File: config.mk
export PLATFORM = asap7
export DESIGN_NAME = sha256_msg_sched
export DESIGN_NICKNAME = d
export VERILOG_FILES = /design/src/rtl/sha256_msg_sched.sv
export SDC_FILE = /design/constraint.sdc
export NUM_CORES = 1
export LEC_CHECK = 0
export BUFFER_PORTS_ARGS = -buffer_cell BUFx2_ASAP7_75t_R
export CORE_AREA = 1 1 38.2 38.4
export CORNER = BC
export CTS_CLUSTER_SIZE = 10
export DETAILED_ROUTE_END_ITERATION = 6
export DIE_AREA = 0 0 39.2 39.4
export GPL_TIMING_DRIVEN = 0
export PLACE_DENSITY = 0.45
export SYNTH_ARGS = -nofsm -noshare
export SYNTH_HDL_FRONTEND = slang
export SYNTH_SLANG_ARGS = --single-unit
File: constraint.sdc
# times in ps, capacitances in fF
create_clock -name i_clk -period 980 [get_ports i_clk]
set_input_delay 98 -clock i_clk [delete_from_list [all_inputs] [get_ports i_clk]]
set_output_delay 98 -clock i_clk [all_outputs]
set_load 2 [all_outputs]
File: src/rtl/sha256_msg_sched.sv
// SHA-256 message schedule generator.
// Loads one 512-bit block as sixteen 32-bit words, then streams W0..W63 through a
// ready/valid handshake. A 16-entry shift window holds W[t..t+15]; each accepted word
// shifts the window by one and appends the next expanded word.
module sha256_msg_sched (
  input  logic        i_clk,
  input  logic        i_rst,
  input  logic        i_start,
  input  logic        i_wvalid,
  input  logic [31:0] i_wdata,
  output logic        o_wready,
  output logic        o_tvalid,
  output logic [31:0] o_tdata,
  output logic [5:0]  o_tidx,
  input  logic        i_tready,
  output logic        o_busy,
  output logic        o_done
);

  typedef enum logic [1:0] {
    StIdle = 2'd0,
    StLoad = 2'd1,
    StRun  = 2'd2
  } state_e;

  state_e      state_q;
  logic [3:0]  load_cnt_q;
  logic [5:0]  round_cnt_q;
  logic [31:0] w_q [16];
  logic        done_q;

  logic        xfer;
  logic [31:0] w_new;

  // Small sigma functions from FIPS 180-4; rotations are fixed rewirings.
  function automatic logic [31:0] sigma0(input logic [31:0] x);
    return {x[6:0], x[31:7]} ^ {x[17:0], x[31:18]} ^ (x >> 3);
  endfunction

  function automatic logic [31:0] sigma1(input logic [31:0] x);
    return {x[16:0], x[31:17]} ^ {x[18:0], x[31:19]} ^ (x >> 10);
  endfunction

  // Handshake with the round logic; only meaningful in RUN.
  assign xfer = (state_q == StRun) && i_tready;

  // Next schedule word: window holds W[t..t+15], so this yields W[t+16].
  always_comb begin
    w_new = sigma1(w_q[14]) + w_q[9] + sigma0(w_q[1]) + w_q[0];
  end

  // Control FSM, counters, window buffer and done pulse.
  always_ff @(posedge i_clk) begin
    if (i_rst) begin
      state_q     <= StIdle;
      load_cnt_q  <= 4'd0;
      round_cnt_q <= 6'd0;
      done_q      <= 1'b0;
      for (int i = 0; i < 16; i++) begin
        w_q[i] <= 32'd0;
      end
    end else begin
      done_q <= 1'b0;
      unique case (state_q)
        StIdle: begin
          if (i_start) begin
            state_q    <= StLoad;
            load_cnt_q <= 4'd0;
          end
        end
        StLoad: begin
          if (i_wvalid) begin
            w_q[load_cnt_q] <= i_wdata;
            load_cnt_q      <= load_cnt_q + 4'd1;
            if (load_cnt_q == 4'd15) begin
              state_q     <= StRun;
              round_cnt_q <= 6'd0;
            end
          end
        end
        StRun: begin
          if (xfer) begin
            for (int i = 0; i < 15; i++) begin
              w_q[i] <= w_q[i+1];
            end
            w_q[15] <= w_new;
            if (round_cnt_q == 6'd63) begin
              // Last word accepted: stop here rather than wrapping into a 65th word.
              state_q     <= StIdle;
              round_cnt_q <= 6'd0;
              done_q      <= 1'b1;
            end else begin
              round_cnt_q <= round_cnt_q + 6'd1;
            end
          end
        end
        default: begin
          state_q <= StIdle;
        end
      endcase
    end
  end

  // Outputs are decoded straight from registers; no input-to-output path.
  always_comb begin
    o_wready = (state_q == StLoad);
    o_tvalid = (state_q == StRun);
    o_busy   = (state_q == StLoad) || (state_q == StRun);
    o_tdata  = w_q[0];
    o_tidx   = round_cnt_q;
    o_done   = done_q;
  end

endmodule

==> run_results.csv, run 1 <==
group,metric,value,unit
outcome,status,"finished, final reports clean",
floorplanning,dieWidth,39.20,um
clock_network,tritoncts,"built",
setup_path,r2r_start,"w_q[14][20]",
cells_and_area,nFillCells,6668,
timing,setup_viol,0,
detailed_routing,via_count,31420,
flow_run,cap_violations,0,
pwr,finalPower,1.825,mW
setup_path,rr_endpoint,"w_q[15][31]",
cells_and_area,regArea,153.1,um^2
clock_network,cts_post_setup_buffers_inserted,0,
synth,synth_nets,3345,
synth,netlist_area,410.9,um^2
clock_network,cts.sinks,525,
setup_path,critical_path_class,"reg -> reg",
cells_and_area,area_growth,8.445,%
synth,yosysSeqAreaShare,37.26,%
floorplanning,rows,138,
setup_path,reg2reg_depth,17,
cells_and_area,layout-drive-gt1-share,27.22,%
detailed_routing,viasPerCell,8.417,
floorplanning,ioPinCount,79,
clock_network,numCtsBuffers,58,
clock_network,cts_root_buf,"BUFx8",
timing,slew_headroom,65.78,%
cells_and_area,multi_input_area,205.8,um^2
worst_hold_path,min_to,"o_done",
synth,yosys.cell_types.count,45,
clock_network,ctsResizeCount,0,
setup_path,crit_arrival,587,ps
synth,ys_seq_elements,525,
pwr,vdd_ir_drop_max,0.002076,V
timing,fin_crit,509.3,ps
grt,grt-ovfl-total,0,
grt,grt_pass1_wl,19.82,mm
clock_network,clk_latency,87,ps
setup_path,critPathLaunchType,"flop",
detailed_routing,ant_nets,0,
detailed_routing,m2_length,6.293,mm
pwr,powerDensity,4095,nW/um^2
timing,slew_violations,0,
timing,finalHoldViolations,0,
detailed_routing,dr.pass1.iters,5,
timing,grt_setup_unrepaired,"false",
timing,period_share,51.97,%
clock_network,clock_path_buffers,3,
grt,grt_pass1_vias,26500,
floorplanning,fp.coreArea,1384,um^2
synth,netlist_instances,3246,
clock_network,h-tree-depth,2,
cells_and_area,nets,3483,
pwr,leakagePower,297.1,nW
synth,synth_area_per_cell,0.1266,um^2
synth,synth_warnings,1,
detailed_routing,wl_m4,1.198,mm
floorplanning,die_y,39.40,um
cells_and_area,diodes,0,
worst_hold_path,hold_path_depth,2,
setup_path,critical_path.endpoint_type,"flop",
place,gp_congestion,0.6183,
detailed_routing,drc,0,
clock_network,holdBufCountCts,0,
place,port_buffers,78,
setup_path,crit_required,1058,ps
setup_path,reg2reg_slack,471,ps
timing,tightest_slew,109.5,ps
detailed_routing,drt-wirelength-per-cell,4.003,um
detailed_routing,wl_m3,7.002,mm
floorplanning,die_area,1544,um^2
grt,grt_max_degree,16,
worst_hold_path,min_path_type,"in -> reg",
clock_network,path_clk_slew,10,ps
timing,fmax,1.963,GHz
timing,fin_skew,11.26,ps
grt,grt_util_all_layers,11.14,%
detailed_routing,wirelength,14.95,mm
floorplanning,start_util,29.68,%
timing,fin_setup_tns,0,ps
worst_hold_path,hold_start,"i_tready",
detailed_routing,first_iter_violations,1031,
place,dpl.hpwl,11.44,mm
setup_path,cp_max_fo,5,
==> state kept, by name, summed over array words and instances (netlist names) <==
signal and flops:
load_cnt_q 4, o_tidx 6, o_done 1, state_q 2
w_q 512
==> worst max-delay path, stage by stage, from the launching register on <==
cell	delay, ps
DFFHQNx1	59
XOR2x2	35
XNOR2x2	28
FAx1	29
INVx1	14
FAx1	58
OR3x1	26
BUFx2	19
FAx1	17
INVx1	17
MAJx2	23
MAJx2	24
OA22x2	22
OA221x2	29
OAI21x1	21
AO21x1	18
XNOR2x2	25
AO222x2	30
==> worst max path at each step <==
stage	endpoint	from	cells after the start	slack, ps
2_1_floorplan	w_q[15][31]	w_q[14][20]	17	525
3_3_place_gp	w_q[15][31]	w_q[14][20]	17	473
3_5_place_dp	w_q[15][31]	w_q[14][20]	17	475
4_1_cts	w_q[15][31]	w_q[14][20]	17	465
5_1_grt	w_q[15][31]	w_q[14][20]	17	456
6_report	w_q[15][31]	w_q[14][20]	17	471
==> power by group <==
group	internal, mW	switching (mW)	leakage (nW)
clock network	0.539	0.350	18.9
registers	0.819	0.00501	86.5
logic	0.0360	0.0754	192
==> routing by layer <==
layer | part of all wire, % | GRT usage (%)
M6 | 0 | 0
M3 | 47 | 21.79
M4 | 8.0 | 2.563
M7 | 0 | 0
M2 | 42 | 27.65
M5 | 3.0 | 2.387
==> synth_stat cells, drive strengths merged <==
library cell	count	area, um^2
AND2	121	10.85
AND3	23	2.041
AND4	8	0.8456
AND5	1	0.1166
AO21	147	12.86
AO221	326	47.55
AO222	10	1.750
AO31	1	0.2333
AO32	6	0.6998
AOI21	75	8.748
AOI211	2	0.3499
AOI22	1	0.1458
BUF	264	19.73
DFFHQN	525	153.1
FA	62	12.66
INV	737	32.25
MAJ	37	4.855
NAND2	39	3.412
NAND3	2	0.3208
NOR2	64	5.657
OA21	47	4.797
OA211	48	5.599
OA22	46	6.707
OA221	1	0.2333
OAI21	11	1.283
OAI22	83	12.10
OR2	29	2.566
OR3	350	30.66
OR4	3	0.3062
XNOR2	104	16.71
XOR2	73	11.80
==> metrics by stage <==
step / setup slack, ps / cells / utilization [%] / hold WS, ps / area (um^2)
final: 470.7 / 3733 / 32.19 / 33.77 / 445.6
after global placement: 472.8 / 3670 / 30.82 / 36.19 / 426.7
after global routing: 456.0 / 3733 / 32.19 / 27.17 / 445.6
after detailed placement: 474.7 / 3670 / 30.82 / 36.43 / 426.7
after floorplan: 525.4 / 3246 / - / 34.31 / 410.9
after CTS: 464.9 / 3733 / 32.19 / 26.34 / 445.6
==> placed cells by master, fill, tap and decap left out, types with 2 or more instances in the layout <==
cell type	instances
INVx1	736
DFFHQNx1	525
OR3x1	349
AO221x1	325
BUFx2	324
AO21x1	147
AND2x2	117
XNOR2x2	102
OAI22x1	83
AOI21x1	75
XOR2x2	67
NOR2x1	63
FAx1	62
BUFx16f	54
OA211x2	48
OA21x2	47
OA22x2	46
NAND2x1	39
MAJx2	37
OR2x2	28
AND3x1	21
BUFx3	16
OAI21x1	11
AO222x2	10
AND4x1	6
BUFx8	6
XOR2x1	6
AO32x1	6
AND2x4	3
OR4x1	3
AND3x2	2
AND4x2	2
BUFx6f	2
AOI211x1	2
XNOR2x1	2
NAND3x1	2
==> cells by family (layout without fill, tap and decap cells) <==
family | after synthesis | count (layout) | synth area share (%)
AOI/OAI and AO/OA | 804 | 804 | 25.08
adders and majority gates | 99 | 99 | 4.261
and+or+nand+nor | 640 | 640 | 13.82
xor gates and xnor gates | 177 | 177 | 6.937
DFF | 525 | 525 | 37.26
buffers and inverters | 1001 | 1142 | 12.65
==> layout make-up <==
class	count	share of cell area (%)
flip-flops and latches	525	34.36
repair buffers	78	1.276
plain buffers	264	4.427
clock inverters	3	0.1472
inverters	737	7.238
multi-input cells	1720	46.19
clock buffers	60	4.100
well taps	346	2.264
(Power assumes the default switching activity.)
==> inputs of run 2 (changes only) <==
==> constraint.sdc (replaced) <==
# times in ps, capacitances in fF
create_clock -name i_clk -period 500 [get_ports i_clk]
set_input_delay 50 -clock i_clk [delete_from_list [all_inputs] [get_ports i_clk]]
set_output_delay 50 -clock i_clk [all_outputs]
set_load 2 [all_outputs]
==> run_results.csv, run 2 (synthesis gave the netlist of run 1 again) <==
group,metric,value,unit
floorplanning,die_y,39.40,um
grt,grt_pass1_vias,26670,
setup_path,cp_max_fo,5,
pwr,powerDensity,7992,nW/um^2
detailed_routing,ant_nets,0,
timing,slew_headroom,65.52,%
detailed_routing,drt-wirelength-per-cell,3.965,um
detailed_routing,drc,0,
setup_path,critPathLaunchType,"flop",
timing,tightest_slew,110.4,ps
clock_network,path_clk_slew,10,ps
clock_network,clock_path_buffers,3,
clock_network,cts.sinks,525,
detailed_routing,wirelength,14.94,mm
timing,fin_skew,10.78,ps
pwr,leakagePower,299.1,nW
timing,slew_violations,0,
detailed_routing,viasPerCell,8.340,
cells_and_area,layout-drive-gt1-share,28.05,%
timing,fin_setup_tns,0,ps
setup_path,critical_path.endpoint_type,"flop",
floorplanning,ioPinCount,79,
worst_hold_path,min_path_type,"in -> reg",
cells_and_area,nets,3518,
timing,finalHoldViolations,0,
grt,grt-ovfl-total,0,
detailed_routing,via_count,31430,
setup_path,crit_arrival,566,ps
clock_network,tritoncts,"built",
cells_and_area,regMostFlops,"w_q",
grt,grt_util_all_layers,11.16,%
timing,fmax,2.047,GHz
worst_hold_path,hold_path_depth,2,
setup_path,crit_required,577,ps
pwr,vdd_ir_drop_max,0.004088,V
detailed_routing,m2_length,6.312,mm
clock_network,clk_latency,86,ps
floorplanning,fp.coreArea,1384,um^2
cells_and_area,diodes,0,
grt,grt_pass1_wl,19.87,mm
detailed_routing,dr.pass1.iters,4,
clock_network,cts_root_buf,"BUFx8",
setup_path,reg2reg_depth,17,
detailed_routing,first_iter_violations,1014,
flow_run,cap_violations,0,
floorplanning,die_area,1544,um^2
timing,period_share,97.72,%
grt,grt_max_degree,16,
timing,fin_crit,488.6,ps
place,port_buffers,78,
timing,grt_setup_unrepaired,"false",
timing,setup_viol,0,
detailed_routing,wl_m4,1.182,mm
detailed_routing,wl_m3,6.973,mm
floorplanning,dieWidth,39.20,um
setup_path,critical_path_class,"reg -> reg",
floorplanning,start_util,29.68,%
cells_and_area,final_util,32.38,%
outcome,status,"finished, final reports clean",
cells_and_area,most-common-layout-cells,"INVx1, DFFHQNx1, BUFx2",
cells_and_area,largest_register_ffs,512,
clock_network,h-tree-depth,2,
cells_and_area,layout_commonest_cell,"INVx1",
cells_and_area,nFillCells,6677,
place,gp_congestion,0.6183,
floorplanning,rows,138,
place,dpl.hpwl,11.44,mm
cells_and_area,area_growth,9.087,%
clock_network,numCtsBuffers,58,
[run 2: area by class of cell]
| type | count | area, um^2 | area share (%) |
|---|---|---|---|
| Buffer | 264 | 19.73 | 4.401 |
| Clock buffer | 60 | 18.27 | 4.076 |
| Clock inverter | 3 | 0.6561 | 0.1464 |
| Inverter | 737 | 32.25 | 7.195 |
| Multi-Input combinational cell | 1720 | 205.8 | 45.92 |
| Sequential cell | 525 | 153.1 | 34.16 |
| Tap cell | 346 | 10.09 | 2.251 |
| Timing Repair Buffer | 113 | 8.281 | 1.848 |
[run 2: worst max-delay path, stage by stage, from the launching register on]
cell,delay [ps]
DFFHQNx2,56
XOR2x2,32
XNOR2x2,28
FAx1,29
INVx1,14
FAx1,46
OR3x1,25
BUFx2,19
FAx1,17
INVx1,15
MAJx2,23
MAJx2,24
OA22x2,22
OA221x2,29
OAI21x1,21
AO21x1,19
XNOR2x2,25
AO222x2,29
[run 2: routing by layer]
metal / up-vias / track usage (%) / part of all wire (%)
M1: 11070 / - / -
M2: 18230 / 27.72 / 42
M3: 1888 / 21.80 / 47
M4: 244 / 2.501 / 7.9
M5: 2 / 2.469 / 3.1
M6: 0 / 0 / 0
M7: - / 0 / 0
[run 2: path summary, 6_finish.rpt]
check / start / end / slack (ps)
min reg2reg: w_q[10][20] / w_q[10][20] / 37
max reg2reg: w_q[14][20] / w_q[15][31] / 11
max: w_q[14][20] / w_q[15][31] / 11
min: i_wdata[9] / w_q[3][9] / 5
[run 2: timing repair]
action | in CTS | in global routing
pin swaps | 2 | 0
setup endpoints to repair | 2 | 3
gates resized for setup | 2 | 1
hold buffers | 32 | 0
hold endpoints to repair | 68 | 0
setup buffers | 2 | 1
[run 2: through the flow]
stage | instances | power [mW] | hold slack (ps) | area [um^2] | setup slack (ps)
2_1_floorplan | 3246 | 1.799 | 34.31 | 410.9 | 45.45
3_3_place_gp | 3670 | 1.876 | 36.19 | 426.7 | -7.156
3_5_place_dp | 3670 | 1.875 | 36.43 | 426.7 | -5.318
4_1_cts | 3767 | 3.590 | 0.06431 | 448.1 | 0.5490
5_1_grt | 3768 | 3.652 | 0.6112 | 448.2 | 0.4906
6_report | 3768 | 3.582 | 4.802 | 448.2 | 11.38
[run 2: report_power, final]
group,switching (mW),total (mW),internal (mW)
logic,0.149,0.225,0.0752
clock network,0.685,1.74,1.06
registers,0.00983,1.62,1.61
total,0.845,3.58,2.74
==> inputs of run 3 (changes only) <==
--- a/config.mk
+++ b/config.mk
@@ -5,7 +5,7 @@
 export SDC_FILE = /design/constraint.sdc
 export NUM_CORES = 1
 export LEC_CHECK = 0
-export BUFFER_PORTS_ARGS = -buffer_cell BUFx2_ASAP7_75t_R
+export BUFFER_PORTS_ARGS = -buffer_cell BUFx3_ASAP7_75t_R
 export CORE_AREA = 1 1 38.2 38.4
 export CORNER = BC
 export CTS_CLUSTER_SIZE = 10
==> run_results.csv, run 3 (synthesis gave the netlist of run 1 again) <==
group,metric,value,unit
clock_network,numCtsBuffers,58,
detailed_routing,ant_nets,0,
grt,grt_pass1_vias,26720,
grt,grt_util_all_layers,11.29,%
grt,grt_max_degree,16,
outcome,status,"finished, final reports clean",
clock_network,clk_latency,85,ps
worst_hold_path,min_path_type,"in -> reg",
detailed_routing,viasPerCell,8.325,
clock_network,tritoncts,"built",
cells_and_area,most-common-layout-cells,"INVx1, DFFHQNx1, OR3x1",
cells_and_area,layout_commonest_cell,"INVx1",
floorplanning,die_area,1544,um^2
setup_path,crit_arrival,565,ps
cells_and_area,nFillCells,6701,
place,dpl.hpwl,11.50,mm
clock_network,cts_root_buf,"BUFx8",
grt,grt_pass1_wl,20.04,mm
timing,fmax,2.041,GHz
detailed_routing,first_iter_violations,1033,
detailed_routing,via_count,31530,
place,port_buffers,78,
timing,fin_skew,9.644,ps
timing,grt_setup_unrepaired,"false",
cells_and_area,regArea,153.1,um^2
pwr,vdd_ir_drop_max,0.003988,V
pwr,leakagePower,302.6,nW
timing,slew_headroom,66.03,%
cells_and_area,regMostFlops,"w_q",
detailed_routing,wirelength,15.07,mm
floorplanning,rows,138,
cells_and_area,area_growth,9.854,%
cells_and_area,multi_input_area,205.8,um^2
floorplanning,start_util,29.68,%
place,dp.cells,3670,
timing,slew_violations,0,
pwr,powerDensity,8016,nW/um^2
place,gp_congestion,0.6141,
cells_and_area,layout-drive-gt1-share,28.47,%
cells_and_area,diodes,0,
clock_network,h-tree-depth,2,
detailed_routing,dr.pass1.iters,4,
timing,period_share,98.02,%
setup_path,cp_max_fo,6,
setup_path,critical_path_class,"reg -> reg",
setup_path,critPathLaunchType,"flop",
timing,tightest_slew,108.7,ps
grt,grt-ovfl-total,0,
detailed_routing,drt-wirelength-per-cell,3.979,um
timing,finalHoldViolations,0,
setup_path,critical_path.endpoint_type,"flop",
setup_path,crit_required,575,ps
cells_and_area,layoutNonFillerInstCount,3788,
clock_network,path_clk_slew,10,ps
flow_run,cap_violations,0,
cells_and_area,nets,3539,
timing,setup_viol,0,
pwr,finalPower,3.619,mW
detailed_routing,drc,0,
floorplanning,fp.coreArea,1384,um^2
cells_and_area,largest_register_ffs,512,
floorplanning,ioPinCount,79,
floorplanning,dieWidth,39.20,um
timing,fin_crit,490.1,ps
clock_network,cts.sinks,525,
clock_network,clock_path_buffers,3,
floorplanning,die_y,39.40,um
[run 3: changes by cell type in the layout (fill, tap and decap cells not counted), sizes merged]
cell     before  now
CKINVDC       1    2
INV         739  737
BUF         437  458
[run 3: per-layer routing]
layer / vias up / track usage, % / wire, um
M7: - / 0 / 0
M6: 0 / 0 / 0
M5: 0 / 1.960 / 366
M4: 213 / 2.867 / 1227
M3: 1900 / 22.15 / 7096
M2: 18320 / 28.11 / 6384
M1: 11110 / - / -
[run 3: path summary, 6_finish.rpt]
path,end,cells after the start,slack (ps),start
worst max-delay path,w_q[15][24],15,10,w_q[14][28]
worst min-delay path,w_q[3][31],3,8,i_wdata[31]
worst max register to register,w_q[15][24],15,10,w_q[14][28]
worst min register to register,w_q[4][18],1,37,w_q[4][18]
[run 3: power breakdown]
part           switching [mW]  internal (mW)
Clock                   0.691           1.08
Sequential             0.0100           1.61
Combinational           0.151         0.0822
Total                   0.852           2.77
[run 3: metrics by stage]
| step | worst slack [ps] | utilization [%] | setup TNS (ps) | instance area, um^2 | hold WS [ps] |
|---|---|---|---|---|---|
| 5_1_grt | 0.02587 | 32.61 | 0 | 451.4 | 2.789 |
| 3_3_place_gp | -6.604 | 30.91 | -6.604 | 427.8 | 35.83 |
| 3_5_place_dp | -5.946 | 30.91 | -5.946 | 427.8 | 36.15 |
| 4_1_cts | 0.6801 | 32.58 | 0 | 451.0 | 0.04576 |
| 6_report | 9.923 | 32.61 | 0 | 451.4 | 7.917 |
| 2_1_floorplan | 45.45 | - | 0 | 410.9 | 34.31 |
[run 3: final cells by class]
cell class / count / share of cell area (%)
Inverter: 737 / 7.145
Sequential cell: 525 / 33.92
Buffer: 264 / 4.370
Clock buffer: 60 / 4.128
Tap cell: 346 / 2.235
Timing Repair Buffer: 134 / 2.429
Multi-Input combinational cell: 1720 / 45.60
Clock inverter: 2 / 0.1680
[run 3: critical path: stages, from the launching register on]
cell,delay [ps]
DFFHQNx1,35
BUFx2,25
XOR2x2,31
XNOR2x2,27
FAx1,28
INVx1,15
FAx1,90
XOR2x1,34
AND4x1,30
AND2x2,16
AO221x2,31
AOI22x1,16
OA21x2,25
OA21x2,21
XNOR2x1,14
AO222x2,30
[run 3: repair_timing]
item                       4_1_cts  5_1_grt
pin swaps                        1        1
setup endpoints to repair        1        2
gates resized for setup          3        0
setup buffers                    0        4
hold endpoints to repair       136        0
hold buffers                    52        0
